$ cat src/rtl/five_bit_adder.sv
// Registered 5-bit ripple-carry adder: 1-cycle latency, accepts a new operand pair every cycle, no backpressure.
// Defining FIVE_BIT_ADDER_OVF_EN adds a registered two's-complement overflow output ovf.
module five_bit_adder #(
  parameter int WIDTH = 5
) (
  input  logic             clk,
  input  logic             rst_n,
  input  logic [WIDTH-1:0] a,
  input  logic [WIDTH-1:0] b,
  output logic             cout,
`ifdef FIVE_BIT_ADDER_OVF_EN
  output logic [WIDTH-1:0] result,
  output logic             ovf
`else
  output logic [WIDTH-1:0] result
`endif
);

  // Returns {co, s} for one bit position.
  function automatic logic [1:0] full_add(input logic x, input logic y, input logic ci);
    full_add = {(x & y) | (ci & (x ^ y)), x ^ y ^ ci};
  endfunction

  logic [WIDTH:0]   carry;
  logic [WIDTH-1:0] sum;
  logic [1:0]       fa;

  // Ripple chain; carry[0] is the tied-off carry-in.
  always_comb begin
    carry = '0;
    sum   = '0;
    fa    = '0;
    for (int i = 0; i < WIDTH; i++) begin
      fa         = full_add(a[i], b[i], carry[i]);
      sum[i]     = fa[0];
      carry[i+1] = fa[1];
    end
  end

  always_ff @(posedge clk or negedge rst_n) begin
    if (!rst_n) begin
      result <= '0;
      cout   <= 1'b0;
    end else begin
      result <= sum;
      cout   <= carry[WIDTH];
    end
  end

`ifdef FIVE_BIT_ADDER_OVF_EN
  // Signed overflow: carry into the MSB differs from carry out of it.
  always_ff @(posedge clk or negedge rst_n) begin
    if (!rst_n) begin
      ovf <= 1'b0;
    end else begin
      ovf <= carry[WIDTH-1] ^ carry[WIDTH];
    end
  end
`endif

endmodule

$ cat config.mk
export PLATFORM = asap7
export DESIGN_NAME = five_bit_adder
export DESIGN_NICKNAME = d
export VERILOG_FILES = /design/src/rtl/five_bit_adder.sv
export SDC_FILE = /design/constraint.sdc
export NUM_CORES = 1
export LEC_CHECK = 0
export ABC_AREA = 1
export BUFFER_PORTS_ARGS = -buffer_cell BUFx2_ASAP7_75t_R
export CORE_AREA = 1.5 1.5 5.6 5.8
export CORNER = WC
export DETAILED_ROUTE_END_ITERATION = 12
export DIE_AREA = 0 0 7.1 7.3
export HOLD_SLACK_MARGIN = 5.0
export SLEW_MARGIN = 20
export SYNTH_ARGS = -nofsm -noshare
export SYNTH_HDL_FRONTEND = slang
export SYNTH_SLANG_ARGS = --single-unit
export TNS_END_PERCENT = 20
$ cat constraint.sdc
# times in ps, capacitances in fF
create_clock -name clk -period 360 [get_ports clk]
set_clock_uncertainty 15 [all_clocks]
set_input_delay 36 -clock clk [delete_from_list [all_inputs] [get_ports clk]]
set_output_delay 36 -clock clk [all_outputs]
set_load 0.5 [all_outputs]
==> results of run 1 <==
## worst min-delay path: stages
cell,delay [ps]
BUFx2,20
BUFx2,27
XOR2x1,13
## layout by cell type, fill, tap and decap left out, drive strengths merged
cell type and instances:
XOR2 1, TIEHI 6, INV 14, DFFASRHQN 6
BUF 25, AND2 1, FA 4
## report_power, final
group | leakage, nW | internal [mW] | switching, mW
logic | 31.7 | 0.00608 | 0.00486
clock network | 2.83 | 0.00655 | 0.00522
registers | 15.0 | 0.0164 | 0.000620
## sequential cells by signal, summed over array words and instances, names as in the netlist
signal  cells
result      5
cout        1
## cell families (layout without fill, tap and decap cells)
group	Yosys count	after routing	synth area share
adders and majority gates	4	4	0.204
and+or+nand+nor	1	1	0.0218
other	1	6	0.0109
buffers and inverters	14	39	0.153
xor gates and xnor gates	1	1	0.0436
DFF	6	6	0.567
## final cells by class
class                      count  area, um^2  area share
clock buffer                   3       0.219      0.0316
sequential                     6        2.27       0.328
inverter                      14       0.612      0.0884
tie                            6       0.262      0.0379
timing repair buffer          22        1.60       0.232
multi-input combinational      6        1.08       0.156
tap                           30       0.875       0.126
## repair_timing
item | in CTS | in global routing
hold buffers | 2 | 1
gates resized for setup | 0 | 0
hold endpoints to repair | 6 | 1
## worst paths after layout
check	start	to	cells past startpoint
min in group asynchronous	rst_n	cout	3
setup / recovery	a[0]	result[4]	10
hold / removal	a[0]	result[0]	3
max in group asynchronous	rst_n	result[4]	3
## per-layer routing
layer / global-route usage / vias to the layer above
M7: 0 / -
M6: 0 / 0
M5: 0.0500 / 0
M4: 0.00243 / 15
M3: 0.0404 / 23
M2: 0.0213 / 136
M1: - / 110
==> results, run 1 <==
- The run finished with clean final reports.
- The number of nets in the finished design is 75.
- The final layout contains routed wiring with a total length of 76 um.
- The tree is rooted in a BUFx2.
- The via count of the first global-routing pass is 345.
- The finished layout holds 87 standard cells, fillers aside.
- The number of setup buffers added after CTS is 0.
- The cell count after synthesis is 27.
- The worst setup path is captured at a flip-flop.
- The wire length of the first global-routing pass is 124 um.
- The die covers 51.8 um^2.
- Adding up every negative setup slack in the final design gives 0 ps.
- The detailed placer's ending HPWL is 72 um.
- The primary flip-flop cell chosen by synthesis mapping is DFFASRHQNx1.
- INVx1 is the most common cell in the netlist.
- The proportion of layout cells with a drive suffix above 1 is 0.456.
- The floorplan has 15 rows.
- 0 antenna diodes ended up in the layout.
- The initial utilization of the core area, before any placement, comes to 0.244.
- The first-pass detailed-route iteration total is 2.
- The max capacitance violation total is 0.
- Walking the worst path, the cells encountered are BUFx2 > AND2x2 > FAx1 > INVx1 > FAx1 > INVx1 > FAx1 > INVx1 > FAx1 > INVx1.
- After global routing the overflow that remains totals 0.
- Setup repair after global routing left no endpoint under its margin.
- The first routing iteration left 5 violations.
- Of all flip-flops after synthesis, the portion carrying an async set or reset was 1.00.
- The final hold slack is 6.71 ps.
- The area fraction of the dominant cell type after synthesis is 0.567.
- STA classifies the critical path startpoint as an input port.
- Dividing the detail-routed wire length by the instance count gives 0.874 um.
- VDD sags by at most 1330 uV.
- Together, buffers and inverters on the worst path number 5.
- The number of max-slew violations in the final report came to 0.
- Along the worst path, the maximum fanout reaches 2.
- After detailed placement, the design holds a cell count of 81.
- Routed signal wires occupy layers up through M5.
- After synthesis, the most frequently instantiated cells are INVx1, DFFASRHQNx1, FAx1.
- The TritonCTS clock tree is built.
- The layout has 96 filler cells.
- The count of boundary I/O pins is 18.
- After detailed routing, the number of vias per cell comes to 3.26.
- The worst slew slack as a fraction of its limit is 0.830.
- Summed over all nets, wire length on M4 after detailed routing comes to 5 um.
- The via count is 284.
- For this run, design rule violations remaining after detail routing come to 0.
- Once detail routing completed, the nets flagged for antenna violations numbered 0.
- The hold violation count in the final report came to 0.
- For this block, wires on M2 add up to 16 um.
- By area the synthesized netlist is led by DFFASRHQNx1, FAx1, INVx1.
- The clock period minus final worst setup slack is 343 ps.
- The type of the worst setup path is in -> reg.
- The number of warnings printed during yosys synthesis is 1.
- The clock-pin slew of the registers on the worst-case setup and hold paths is 18 ps.
- The mean post-synth cell area is 0.149 um^2.
- The total power divided by cell area is 5740 mW/mm^2.
- Relative to the synthesized area, the layout overhead comes to 72.7%.
- The number of distinct library cell variants in the gate-level netlist after synthesis is 6.
- The fraction of the yosys area taken by sequential cells is 0.567.
- Routability-driven placement finished with a final weighted congestion of 0.457.
- The final setup violation count is 0.
- The core region is 16.4 um^2.
- Measured on the finished design, the core utilization comes to 0.422.
- At the worst endpoint, the required time is 365 ps.
- The post-route total power is 0.0398 mW.
- The buffer depth of the longest clock path is 2.
- Measured along the y axis, the die boundary spans 7.30 um.
- In the post-route analysis, the smallest setup slack over all paths is 16.5 ps.
- The number of buffers created by CTS is 3.
- CTS built an H-tree with a depth of 1.
- Summed over all cells, the static leakage comes to 49.5 nW.
- The part of the cycle the worst path needs is 0.954.
- The finished layout cell area is 6.93 um^2.
- The library cell with the largest summed area after synthesis is DFFASRHQNx1.
- The sum of M3 wire segment lengths after detailed routing is 30 um.
- The horizontal die dimension is 7.10 um.
- In this run the cell area of the synthesized design comes to 4.01 um^2.
- For the pin with the worst max-slew slack, the measured transition is 54.5 ps.
- Data arrives at the worst endpoint at 348 ps.
- The achievable clock frequency is 2910 MHz.
- The setup slack after placement is -45.7 ps.
- The kind of cell with the highest combined delay along the critical path is adder cells.
- The count of buffers added on input and output ports is 17.
- Entering global routing, the biggest net connects 7 pins.
- The total track usage is 0.0221.
- The stage delay of the slowest cell on the critical path is 60 ps.
- The placed standard-cell area is 6.49 um^2.
- The cell at the slowest stage of the critical path is FAx1.
- The synthesized design contains 6 register bits.
- The CTS sink count is 6.
- The path category of the worst min-delay check is in -> reg.
No activity file was read; power rests on OpenSTA's default activity.
==> run 2: changes to the inputs <==
- SETUP_SLACK_MARGIN: not set -> 50.0
==> run 2 against run 1 <==
  * Flip-flop and latch count unchanged
  * Final cell count stayed put
  * Critical path depth did not move
  * First-iteration DRC count unchanged
  * Combinational power barely moved
  * Via count did not move
  * Largest power group unchanged
==> results, run 2 (synthesized netlist as in run 1, its figures left out) <==
- The global-route congestion overflow total is 0 (unchanged).
- The max capacitance violation total came to 0 (unchanged).
- The slowest stage of the critical path belongs to the cell FAx1.
- The count of boundary I/O pins is 18 (unchanged).
- The wire length per cell after detailed routing is 0.874 um (unchanged).
- The wire length of the first global-routing pass came to 124 um (unchanged).
- The global routing M3 resource utilization was 0.0404 (unchanged).
- The cell chosen for the clock root is BUFx2.
- The transition time of the tightest slew-check pin came to 54.5 ps (unchanged).
- The detailed placer's ending HPWL is 72 um (unchanged).
- The TritonCTS clock tree is built.
- The worst setup path is of the in -> reg kind.
- The first-pass detailed-route iteration total was 2 (unchanged).
- The via count was 284 (unchanged).
- The fraction of M4 tracks used by global routing is 0.00243 (unchanged).
- The final setup violation count was 0 (unchanged).
- The global placement routability congestion is 0.457 (unchanged).
- The element type at the critical path end is a flip-flop.
- The via count of the first global-routing pass is 345 (unchanged).
- The signed area change from the synthesized netlist to the final layout was 72.7% (unchanged).
- The register bank with the most flops is result.
- The placed standard-cell area is 6.49 um^2 (unchanged).
- The part of the cycle the worst path needs is 0.954 (unchanged).
- The post-route antenna net violation count is 0 (unchanged).
- The number of buffers created by CTS is 3 (unchanged).
- The leakage component of the power came to 49.5 nW (unchanged).
- The number of filler cells placed in the layout is 96 (unchanged).
- The path category of the worst min-delay check is in -> reg.
- The area of the core is 16.4 um^2 (unchanged).
- The total power divided by cell area is 5740 mW/mm^2 (unchanged).
- The achievable clock frequency is 2910 MHz (unchanged).
- The clock period minus final worst setup slack was 343 ps (unchanged).
- The number of DRC markers after the initial detailed-route iteration is 5 (unchanged).
- The startpoint kind of the worst setup timing path is an input port.
- The die boundary height is 7.30 um (unchanged).
- The number of remaining DRC errors is 0 (unchanged).
- The effective utilization at floorplan came to 0.244 (unchanged).
- The vias per cell was 3.26 (unchanged).
- The total track usage is 0.0221 (unchanged).
- The number of nets in the finished design is 75 (unchanged).
- The stage delay of the slowest cell on the critical path came to 60 ps (about the same).
- The total detailed-routing wirelength came to 76 um (unchanged).
- The clock-pin slew of the registers on the worst-case setup and hold paths is 18 ps (about the same).
- Setup repair after global routing could not meet its margin everywhere.
- The number of port buffers is 17 (unchanged).
- In this run the most used layer during global routing was M5.
- The number of standard-cell rows in the floorplan is 15 (unchanged).
- The final hold slack came to 6.71 ps (unchanged).
- In the layout the commonest cells are BUFx2, INVx1, DFFASRHQNx1, TIEHIx1, FAx1.
- The hold violation count in the final report is 0 (unchanged).
- The buffer depth of the longest clock path is 2 (unchanged).
- The number of max-slew violations in the final report came to 0 (unchanged).
- The flip-flop count of the largest register, all copies and words added was 5 (unchanged).
- The largest net degree at the start of global routing is 7 (unchanged).
- The arrival time at the worst endpoint was 348 ps (about the same).
- The flow ran to the end, and the final reports show no timing, DRC or antenna violations.
- The area used by multi-input combinational logic is 1.08 um^2 (unchanged).
- The commonest non-fill, non-tap cell in the layout is BUFx2.
- The horizontal die dimension is 7.10 um (unchanged).
- The full die area is 51.8 um^2 (unchanged).
- The highest ir drop seen on vdd is 1330 uV (unchanged).
- The count of H-tree levels built during CTS is 1 (unchanged).
- The proportion of layout cells with a drive suffix above 1 is 0.456 (unchanged).
- The finished layout cell area was 6.93 um^2 (unchanged).
- The largest registers in the layout are result x5, cout x1.
- The signal on the critical path passes through BUFx2 > AND2x2 > FAx1 > INVx1 > FAx1 > INVx1 > FAx1 > INVx1 > FAx1 > INVx1.
- The maximum fanout along the worst path is 2 (unchanged).
- The M2 capacity usage during global routing was 0.0213 (unchanged).
- The worst slew slack as a fraction of its limit is 0.830 (unchanged).
- The area taken by flip-flops and latches is 2.27 um^2 (unchanged).
- The antenna cell count was 0 (unchanged).
- The required time at the worst-slack endpoint is 365 ps (about the same).
- The CTS sink count is 6 (unchanged).
## run 2: worst max-delay path: cells and delay by family
family	cells	cell delay, ps
adders and majority gates	4	156
buffers and inverters	5	123
and+or+nand+nor	1	32
## run 2: routing by layer
layer  share of wire  wire length, um
M3              0.39               30
M7                 0                0
M4             0.066                5
M2              0.21               16
M5              0.30               23
M6                 0                0
## run 2: where the power goes
part,switching (mW),internal (mW),total (mW)
sequential,0.000620,0.0164,0.0170
clock,0.00522,0.00655,0.0118
combinational,0.00486,0.00608,0.0110
## run 2: cell type report
class	instances	share of cell area
flip-flops and latches	6	0.328
repair buffers	22	0.232
multi-input cells	6	0.156
well taps	30	0.126
inverters	14	0.0884
tie cells	6	0.0379
clock buffers	3	0.0316
## run 2: per-stage QoR
| stage | total power [mW] | setup WS [ps] | TNS (ps) | utilization | cells |
|---|---|---|---|---|---|
| after floorplan | 0.0222 | -0.676 | -0.676 | - | 32 |
| after global placement | 0.0280 | -40.6 | -40.6 | 0.396 | 81 |
| after detailed placement | 0.0282 | -45.7 | -45.7 | 0.396 | 81 |
| after CTS | 0.0402 | 11.9 | 0 | 0.418 | 86 |
| after global routing | 0.0418 | 3.87 | 0 | 0.422 | 87 |
| final | 0.0398 | 16.5 | 0 | 0.422 | 87 |
## run 2: path summary, 6_finish.rpt
path	startpoint	endpoint	slack, ps	depth (start not counted)
min in group asynchronous	rst_n	cout	8	3
min	a[0]	result[0]	7	3
max	a[0]	result[4]	17	10
max in group asynchronous	rst_n	result[4]	306	3
## run 2: what timing repair did
action                                  in CTS  in global routing
endpoints found under the setup margin       1                  1
hold endpoints to repair                     6                  1
gates resized for setup                      0                  0
setup buffers                                0                  0
hold buffers                                 2                  1
gates cloned                                 0                  0
==> run 3: changes to the inputs <==
--- a/config.mk
+++ b/config.mk
@@ -7,7 +7,9 @@
 export LEC_CHECK = 0
 export ABC_AREA = 1
+export ABC_CLOCK_PERIOD_IN_PS = 360
 export BUFFER_PORTS_ARGS = -buffer_cell BUFx2_ASAP7_75t_R
 export CORE_AREA = 1.5 1.5 5.6 5.8
 export CORNER = WC
+export CTS_BUF_LIST = BUFx4_ASAP7_75t_R BUFx8_ASAP7_75t_R
 export DETAILED_ROUTE_END_ITERATION = 12
 export DIE_AREA = 0 0 7.1 7.3
--- a/constraint.sdc
+++ b/constraint.sdc
@@ -4,3 +4,3 @@
 set_input_delay 36 -clock clk [delete_from_list [all_inputs] [get_ports clk]]
 set_output_delay 36 -clock clk [all_outputs]
-set_load 0.5 [all_outputs]
+set_load 2 [all_outputs]
==> run 3 against run 2 <==
  * Flip-flop and latch count stayed put
  * Total power grew 23%
  * Hold slack improved by 14 ps
  * Combinational power rose by 36%
  * Critical path type unchanged
  * Critical endpoint unchanged
==> results, run 3 (synthesized netlist as in run 1, its figures left out) <==
- The run finished with clean final reports.
- The clock-pin slew of the registers on the worst-case setup and hold paths came to 17 ps (-2 ps).
- In the final layout, the registers with the most flip-flops are result x5, cout x1.
- The antenna cell count is 0 (unchanged).
- The global placement routability congestion is 0.457 (unchanged).
- The arrival time at the worst endpoint came to 351 ps (+2 ps).
- The total power divided by cell area was 6360 mW/mm^2 (+11%).
- The finished layout cell area came to 7.67 um^2 (+11%).
- The maximum fanout along the worst path is 2 (unchanged).
- The detailed placer's ending HPWL was 72 um (unchanged).
- The post-route antenna net violation count is 0 (unchanged).
- The area of the core is 16.4 um^2 (unchanged).
- The wire length per cell after detailed routing was 0.865 um (-1.0%).
- The number of filler cells placed in the layout came to 94 (-2.1%).
- The first-pass detailed-route iteration total was 3 (+1).
- The net switching power of the design is 0.0127 mW (+19%).
- The buffer depth of the longest clock path came to 2 (unchanged).
- The cell at the slowest stage of the critical path is FAx1.
- The signed area change from the synthesized netlist to the final layout is 91.2%.
- The clock period minus final worst setup slack is 333 ps (-10.7 ps).
- The critical path is of the in -> reg type.
- The number of resized instances in the post-cts repair step was 0 (unchanged).
- The max capacitance violation total is 0 (unchanged).
- The final setup violation count is 0 (unchanged).
- The achievable clock frequency is 3010 MHz (+3.2%).
- The register bank with the most flops is result.
- The stage delay of the slowest cell on the critical path was 62 ps (about the same).
- The die boundary height was 7.30 um (unchanged).
- The power share of the sequential group is 0.349 (-0.079).
- The number of standard-cell rows in the floorplan is 15 (unchanged).
- The number of buffers created by CTS is 3 (unchanged).
- The number of remaining DRC errors is 0 (unchanged).
- The effective utilization at floorplan is 0.244 (unchanged).
- The full die area is 51.8 um^2 (unchanged).
- The post-CTS setup-driven buffer insertion count was 0 (unchanged).
- The count of boundary I/O pins is 18 (unchanged).
- The flip-flop count of the largest register, all copies and words added came to 5 (unchanged).
- The path category of the worst min-delay check is in -> async.
- The largest net degree at the start of global routing was 7 (unchanged).
- The horizontal die dimension is 7.10 um (unchanged).
- The worst slew slack as a fraction of its limit was 0.826 (-0.00391).
- The placed standard-cell area is 6.49 um^2 (unchanged).
- The TritonCTS clock tree is built.
- The library cell used most frequently in the layout, excluding fill and tap cells, is BUFx2.
- The number of max-slew violations in the final report is 0 (unchanged).
- The number of port buffers was 17 (unchanged).
- The startpoint kind of the worst setup timing path is an input port.
- The total detailed-routing wirelength is 83 um (+9.2%).
- The count of H-tree levels built during CTS is 1 (unchanged).
- The logic gate share of total power was 0.307 (+0.031).
- The internal power is 0.0360 mW (+24%).
- The cell chosen for the clock root is BUFx4.
- The clock network power share is 0.343 (+0.047).
- The required time at the worst-slack endpoint came to 378 ps (+13 ps).
- The final hold slack is 20.9 ps (+14.2 ps).
- The number of DRC markers after the initial detailed-route iteration came to 9 (+4).
- The global-route congestion overflow total is 0 (unchanged).
- The highest ir drop seen on vdd is 1800 uV (+36%).
- The switching part of the total is 0.261 (-0.00739).
- The number of nets in the finished design is 84 (+12%).
- The top cell types in the final layout, fill and taps aside, are BUFx2, INVx1, DFFASRHQNx1, TIEHIx1, FAx1.
- The part of the cycle the worst path needs is 0.924 (-0.0297).
- The total track usage came to 0.0240 (+0.00184).
- The CTS sink count is 6 (unchanged).
- The leakage component of the power is 60.1 nW (+21%).
- The wire length of the first global-routing pass was 138 um (+11%).
- STA classifies the critical path endpoint as a flip-flop.
- The hold violation count in the final report is 0 (unchanged).
- The via count came to 320 (+13%).
- The via count of the first global-routing pass came to 382 (+11%).
- The critical path goes through BUFx2 > AND2x2 > FAx1 > INVx1 > FAx1 > INVx1 > FAx1 > INVx1 > FAx1 > INVx1.
- Setup repair after global routing could not meet its margin everywhere.
- The transition time of the tightest slew-check pin is 55.8 ps (+1.25 ps).
- The proportion of layout cells with a drive suffix above 1 was 0.530 (+0.0742).
- The vias per cell is 3.33 (+2.1%).
run 3: through the flow:
step / total power, mW / cells / util / setup WS [ps] / setup TNS [ps]
detailed placement: 0.0297 / 81 / 0.396 / -45.7 / -45.7
floorplan: 0.0237 / 32 / - / -0.676 / -0.676
global placement: 0.0295 / 81 / 0.396 / -40.6 / -40.6
finish: 0.0488 / 96 / 0.468 / 27.3 / 0
global route: 0.0511 / 96 / 0.468 / 8.24 / 0
CTS: 0.0493 / 96 / 0.468 / 24.8 / 0
run 3: layer usage:
metal / routed length [um] / global-route usage
M2: 22 / 0.0277
M5: 19 / 0.0466
M3: 37 / 0.0467
M7: 0 / 0
M4: 2 / 0.000811
M6: 0 / 0
run 3: area by class of cell:
type                    count  area [um^2]  share of cell area
repair buffers             31         2.26               0.295
tie cells                   6        0.262              0.0342
well taps                  30        0.875               0.114
multi-input cells           6         1.08               0.141
inverters                  14        0.612              0.0798
flip-flops and latches      6         2.27               0.297
clock buffers               3        0.306              0.0399
run 3: path summary, 6_finish.rpt:
kind	startpoint	endpoint	slack (ps)	cells past startpoint
min in group clk	a[1]	result[1]	22	4
max	a[0]	result[4]	27	10
max in group asynchronous	rst_n	result[4]	295	4
min	rst_n	result[0]	21	4
run 3: timing repair:
item,4_1_cts,5_1_grt
pin swaps,0,0
hold endpoints to repair,11,0
setup endpoints to repair,1,1
hold buffers,12,0
run 3: power groups by stage:
| stage | sequential (mW) | clock [mW] | combinational, mW |
|---|---|---|---|
| finish | 0.0170 | 0.0168 | 0.0150 |
| global route | 0.0171 | 0.0179 | 0.0160 |
| CTS | 0.0171 | 0.0171 | 0.0152 |
| detailed placement | 0.0173 | 0 | 0.0124 |
| global placement | 0.0173 | 0 | 0.0122 |
| floorplan | 0.0172 | 0 | 0.00647 |
run 3: critical path: cells and delay by family:
family | cells | cell delay [ps]
adder cells (fa/ha/maj) | 4 | 158
AND/OR/NAND/NOR | 1 | 33
buffers and inverters | 5 | 123
